**config.mk**
```make
export PLATFORM = asap7
export DESIGN_NAME = seq_divider
export DESIGN_NICKNAME = d
export VERILOG_FILES = /design/src/rtl/divider_pkg.sv /design/src/rtl/div_step.sv /design/src/rtl/seq_divider.sv
export SDC_FILE = /design/constraint.sdc
export NUM_CORES = 1
export LEC_CHECK = 0
export BUFFER_PORTS_ARGS = -buffer_cell BUFx4_ASAP7_75t_R
export CAP_MARGIN = 20
export CORE_UTILIZATION = 50
export CORNER = BC
export CTS_CLUSTER_SIZE = 40
export DETAILED_ROUTE_END_ITERATION = 16
export GPL_TIMING_DRIVEN = 0
export PLACE_DENSITY_LB_ADDON = 0.12
export SLEW_MARGIN = 20
export SYNTH_ARGS = -nofsm -noshare
export SYNTH_HDL_FRONTEND = slang
export SYNTH_HIERARCHICAL = 1
export SYNTH_MINIMUM_KEEP_SIZE = 0
export SYNTH_SLANG_ARGS = --single-unit
```
**constraint.sdc**
```tcl
# times in ps, capacitances in fF
create_clock -name clk -period 760 [get_ports clk]
set_input_delay 152 -clock clk [delete_from_list [all_inputs] [get_ports clk]]
set_output_delay 152 -clock clk [all_outputs]
set_load 2 [all_outputs]
```
**src/rtl/divider_pkg.sv**
```systemverilog
// Shared definitions for the iterative restoring divider.
// Contents: default operand width, FSM state encoding, divide-by-zero quotient constant.
package divider_pkg;

  localparam int unsigned DefaultWidth = 32;

  typedef enum logic [1:0] {
    StIdle = 2'd0,
    StRun  = 2'd1,
    StDone = 2'd2
  } state_e;

  // Quotient reported when the divisor is zero.
  localparam logic [DefaultWidth-1:0] DbzQuot = '1;

endpackage

```
**src/rtl/div_step.sv**
```systemverilog
// Single combinational restoring-division step.
// Ports:
//   rem_i     - current partial remainder
//   quot_i    - current quotient shift register (dividend bits still shifting out the top)
//   divisor_i - divisor
//   rem_o     - partial remainder after this step
//   quot_o    - quotient shift register after this step (new quotient bit in the LSB)
module div_step
  import divider_pkg::*;
#(
  parameter int unsigned WIDTH = DefaultWidth
) (
  input  logic [WIDTH-1:0] rem_i,
  input  logic [WIDTH-1:0] quot_i,
  input  logic [WIDTH-1:0] divisor_i,
  output logic [WIDTH-1:0] rem_o,
  output logic [WIDTH-1:0] quot_o
);

  logic [WIDTH:0] shifted;
  logic [WIDTH:0] trial;

  // Remainder shifted left with the next dividend bit brought in; one extra bit so the
  // top of the remainder is never lost.
  assign shifted = {rem_i, quot_i[WIDTH-1]};
  // The top bit of the trial is set only when the subtraction went negative.
  assign trial   = shifted - {1'b0, divisor_i};

  assign rem_o  = trial[WIDTH] ? shifted[WIDTH-1:0] : trial[WIDTH-1:0];
  assign quot_o = {quot_i[WIDTH-2:0], ~trial[WIDTH]};

endmodule

```
**src/rtl/seq_divider.sv**
```systemverilog
// Iterative unsigned divider producing one quotient bit per cycle (restoring division).
// Ports:
//   clk         - rising-edge clock
//   rst         - synchronous active-high reset
//   start       - divide request, accepted only in the idle or done state
//   div_in1     - dividend, sampled with an accepted start
//   div_in2     - divisor, sampled with an accepted start
//   busy        - high while a divide is iterating
//   done        - one-cycle pulse when new results are presented
//   div_quot    - quotient, held until the next result
//   div_rem     - remainder, held until the next result
//   div_by_zero - set with done when the divisor was zero
module seq_divider
  import divider_pkg::*;
#(
  parameter int unsigned WIDTH = DefaultWidth
) (
  input  logic             clk,
  input  logic             rst,
  input  logic             start,
  input  logic [WIDTH-1:0] div_in1,
  input  logic [WIDTH-1:0] div_in2,
  output logic             busy,
  output logic             done,
  output logic [WIDTH-1:0] div_quot,
  output logic [WIDTH-1:0] div_rem,
  output logic             div_by_zero
);

  localparam int unsigned CntW = $clog2(WIDTH);
  // Sign-extending the package constant yields all ones at any width.
  localparam logic [WIDTH-1:0] AllOnes = WIDTH'(signed'(DbzQuot));

  state_e state_q, state_d;

  logic [WIDTH-1:0] rem_q, rem_d;
  logic [WIDTH-1:0] quot_q, quot_d;
  logic [WIDTH-1:0] dvsr_q, dvsr_d;
  logic [CntW-1:0]  cnt_q, cnt_d;
  logic [WIDTH-1:0] quot_out_q, quot_out_d;
  logic [WIDTH-1:0] rem_out_q, rem_out_d;
  logic             dbz_q, dbz_d;

  logic [WIDTH-1:0] step_rem;
  logic [WIDTH-1:0] step_quot;
  logic             accept;

  assign accept = start && ((state_q == StIdle) || (state_q == StDone));

  div_step #(
    .WIDTH(WIDTH)
  ) u_step (
    .rem_i    (rem_q),
    .quot_i   (quot_q),
    .divisor_i(dvsr_q),
    .rem_o    (step_rem),
    .quot_o   (step_quot)
  );

  // State register.
  always_ff @(posedge clk) begin
    if (rst) begin
      state_q <= StIdle;
    end else begin
      state_q <= state_d;
    end
  end

  // Next-state logic.
  always_comb begin
    state_d = state_q;
    unique case (state_q)
      StIdle, StDone: begin
        if (start) begin
          state_d = (div_in2 != '0) ? StRun : StDone;
        end else begin
          state_d = StIdle;
        end
      end
      StRun: begin
        if (cnt_q == '0) begin
          state_d = StDone;
        end
      end
      default: state_d = StIdle;
    endcase
  end

  // FSM outputs.
  always_comb begin
    busy = (state_q == StRun);
    done = (state_q == StDone);
  end

  // Datapath next-state.
  always_comb begin
    rem_d      = rem_q;
    quot_d     = quot_q;
    dvsr_d     = dvsr_q;
    cnt_d      = cnt_q;
    quot_out_d = quot_out_q;
    rem_out_d  = rem_out_q;
    dbz_d      = dbz_q;
    if (accept) begin
      quot_d = div_in1;
      dvsr_d = div_in2;
      rem_d  = '0;
      cnt_d  = CntW'(WIDTH - 1);
      dbz_d  = 1'b0;
      if (div_in2 == '0) begin
        // Zero divisor skips the iteration and publishes its result right away.
        quot_out_d = AllOnes;
        rem_out_d  = div_in1;
        dbz_d      = 1'b1;
      end
    end else if (state_q == StRun) begin
      rem_d  = step_rem;
      quot_d = step_quot;
      cnt_d  = cnt_q - CntW'(1);
      // Results are published only on the final step so RUN values never leak out.
      if (cnt_q == '0) begin
        quot_out_d = step_quot;
        rem_out_d  = step_rem;
      end
    end
  end

  always_ff @(posedge clk) begin
    if (rst) begin
      rem_q      <= '0;
      quot_q     <= '0;
      dvsr_q     <= '0;
      cnt_q      <= '0;
      quot_out_q <= '0;
      rem_out_q  <= '0;
      dbz_q      <= 1'b0;
    end else begin
      rem_q      <= rem_d;
      quot_q     <= quot_d;
      dvsr_q     <= dvsr_d;
      cnt_q      <= cnt_d;
      quot_out_q <= quot_out_d;
      rem_out_q  <= rem_out_d;
      dbz_q      <= dbz_d;
    end
  end

  assign div_quot    = quot_out_q;
  assign div_rem     = rem_out_q;
  assign div_by_zero = dbz_q;

endmodule

```
==> summary.md <==
| Metric | Value |
|---|---|
| Syn Std Cell Area | `179 um^2` |
| Hold Buf Count CTS | `0` |
| Synth unique cells | `46` |
| Max Slew Vio Count | `0` |
| Setup TNS | `0 ps` |
| Post-cts sizing count | `0` |
| Layout cell share with drive strength beyond 1 | `between 40% and 50%` |
| Worst hold-check path type | `reg2reg` |
| R2r worst-path depth | `16` |
| Hpwl dp | `approximately 3.5 mm` |
| Endpoint, Worst Hold | `div_quot[10]` |
| Req. time, crit path | `608 ps` |
| WL final | `roughly 4.3 mm` |
| Worst-path fanout max | `10` |
| Least-Margin Pin Slew | `about 54 ps` |
| H-tree depth | `4` |
| Max cap viols | `0` |
| Drt pass-1 iters | `6` |
| Sequential share of the synthesized area | `27.4%` |
| Async S/R FF share, synth | `0%` |
| Antenna-violating nets left | `0` |
| Crit path kind | `reg2out` |
| Nets@finish | `~1800` |
| R2r setup slk | `between 300 and 400 ps` |
| Critical Path AT | `approximately 270 ps` |
| Fin crit period | `423 ps` |
| Synth cell count leaders | `242 x INVx1, 168 x DFFHQNx1, 135 x AO21x1` |
| Chip Height | `20.9 um` |
| Gr busiest metal | `M2` |
| GP Congestion | `0.617` |
| Grt M2 use | `a little over a quarter` |
| CP Capture Type | `output pin` |
| Diode count | `0` |
| GRT overflow | `0` |
| Synth area leader | `DFFHQNx1` |
| DR vias | `about 14000` |
| Placement Cell Area | `approximately 200 um^2` |
| Reg clk slew, reported paths | `roughly 16 ps` |
| Clock latency on the worst-skew pair | `around 66 ps` |
| Global routing usage on M4 | `approximately 2.9%` |
| M3 usage | `between 20% and 30%` |
| Layout Utilization | `57.6%` |
| Synthesized instance count | `1540` |
| Area growth, synth to finish | `13.3%` |
| R2r endpoint | `div_rem[9]` |
| Initial drt markers | `480` |
| Post-route worst setup slack | `337 ps` |
| Most common cell in the synthesized netlist | `INVx1` |
| CTS max path bufs | `2` |
| Drt drc | `0` |
| Final Skew | `around 5.3 ps` |
| I/O Buffers | `around 130` |
| Status | `finished clean` |
| Die area | `437 um^2` |
| Flops & latches, synth | `around 170` |
| CTS tree | `built` |
| Final Hold Fails | `0` |
| CTS sink count | `around 170` |
| Final-report setup violation count | `0` |
| Drt via density | `approximately 7.8` |
| Cell Pwr Density | `just over 6000 mW/mm^2` |
| Post-layout total power | `approximately 1.2 mW` |
| Synth top area share | `between 20% and 30%` |
| Yosys Warn Count | `33` |
| Slew margin rel. | `83.2%` |
| RSZ-0062 raised after global routing | `no` |
| Fmax | `around 2400 MHz` |
| Leakage power | `roughly 140 nW` |
| DR WL/cell | `2.33 um` |
| Reg-to-reg startpoint | `quot_q[31]` |
| Die X | `around 21 um` |
| Hold path cells | `1` |
| Area contributors post-synth | `DFFHQNx1 27%, OA211x2 7.4%, AO21x1 6.6%, INVx1 5.9%, XNOR2x2 5.9%` |
| Final instance area | `between 200 and 250 um^2` |
| All-Layer GR Usage | `11.7%` |
| Main synth FF type | `DFFHQNx1` |
| Std cell rows | `69` |
| Peak VDD IR | `between 2 and 2.5 mV` |
| Clk root buf | `BUFx4` |
| Number of global-route vias before repair | `between 10000 and 15000` |
| CP startpoint kind | `flop` |
| Post-Place Worst Slack | `359 ps` |
| Post-CTS setup buffer count | `0` |
| Crit share post-route | `a little under three fifths` |
| Initial Utilization | `slightly above 50%` |
| Largest net degree at the start of global routing | `17` |
| CTS Buf Count | `17` |
| Syn Area/Cell | `0.116 um^2` |
| Post-Syn Nets | `between 1500 and 2000` |
| Min-delay src | `div_quot[10]` |
| CORE AREA | `351 um^2` |
| First-pass GRT wire length | `~6.5 mm` |
| Boundary Pins | `134` |
==> flip-flops by register name, summed over array words and instances (netlist names) <==
name	flops
div_by_zero	1
dvsr_q	32
quot_q	32
div_quot	32
state_q	2
rem_q	32
cnt_q	5
div_rem	32
==> layout by cell type, fill, tap and decap left out, types with 7 or more instances in the layout <==
master	netlist	final
XNOR2x1	16	16
XNOR2x2	66	66
OR3x2	32	32
AND4x1	45	45
DFFHQNx1	168	168
AND5x1	36	36
NAND2x1	26	26
INVx1	242	242
OR2x2	40	40
BUFx4	0	133
AO21x1	135	135
AOI21x1	35	35
AND3x1	102	102
OAI21x1	7	7
OA21x2	56	56
AO221x1	41	41
NOR2x1	41	41
BUFx3	11	11
BUFx2	133	133
OR3x1	62	62
OR4x1	8	8
OA211x2	114	114
OA31x2	11	11
AND2x2	45	45
MAJx2	21	21
BUFx10	0	16
==> worst max-delay path, stage by stage (launching register included) <==
cell      delay [ps]
DFFHQNx1          49
INVx1             18
NAND2x1           25
INVx1             24
BUFx2             33
BUFx2             28
BUFx4             24
==> cell type report <==
cell class | instances | area, um^2
flip-flops and latches | 168 | 49.0
inverters | 243 | 10.6
fillers | 1987 | 149
clock buffers | 22 | 5.15
clock inverters | 10 | 1.08
plain buffers | 149 | 11.4
multi-input cells | 980 | 108
repair buffers | 132 | 13.5
well taps | 138 | 4.02
==> per-stage QoR <==
step | hold slack (ps) | instances
after global placement | 38.4 | 1810
after global routing | 39.5 | 1842
after CTS | 39.0 | 1842
final | 38.9 | 1842
after floorplan | 37.3 | 1540
after detailed placement | 38.8 | 1810
==> power by group <==
| part | internal [mW] | switching [mW] |
|---|---|---|
| sequential | 0.370 | 0.0132 |
| clock | 0.203 | 0.141 |
| combinational | 0.261 | 0.245 |
| total | 0.834 | 0.399 |
==> how the worst max path moves through the flow <==
stage,startpoint,end,cells after the start
floorplan,quot_q[31],div_rem[9],16
global placement,quot_q[31],div_rem[9],16
detailed placement,quot_q[31],div_rem[9],16
CTS,state_q[0],busy,6
global route,state_q[0],busy,6
finish,state_q[0],busy,6
==> routing by layer <==
layer | up-vias | wire [um]
M7 | - | 0
M6 | 0 | 0
M5 | 0 | 108
M4 | 96 | 437
M3 | 921 | 2070
M2 | 7635 | 1670
M1 | 5630 | -
==> logic make-up (layout without fill, tap and decap cells) <==
family	count (synthesis)	in the layout	synth area share, %
DFF	168	168	27.4
xor gates and xnor gates	84	84	7.67
AOI/OAI and AO/OA	422	422	27.0
buffers and inverters	392	556	12.3
and+or+nand+nor	452	452	23.9
adders and majority gates	22	22	1.66
Power figures use the tool's default switching activity.
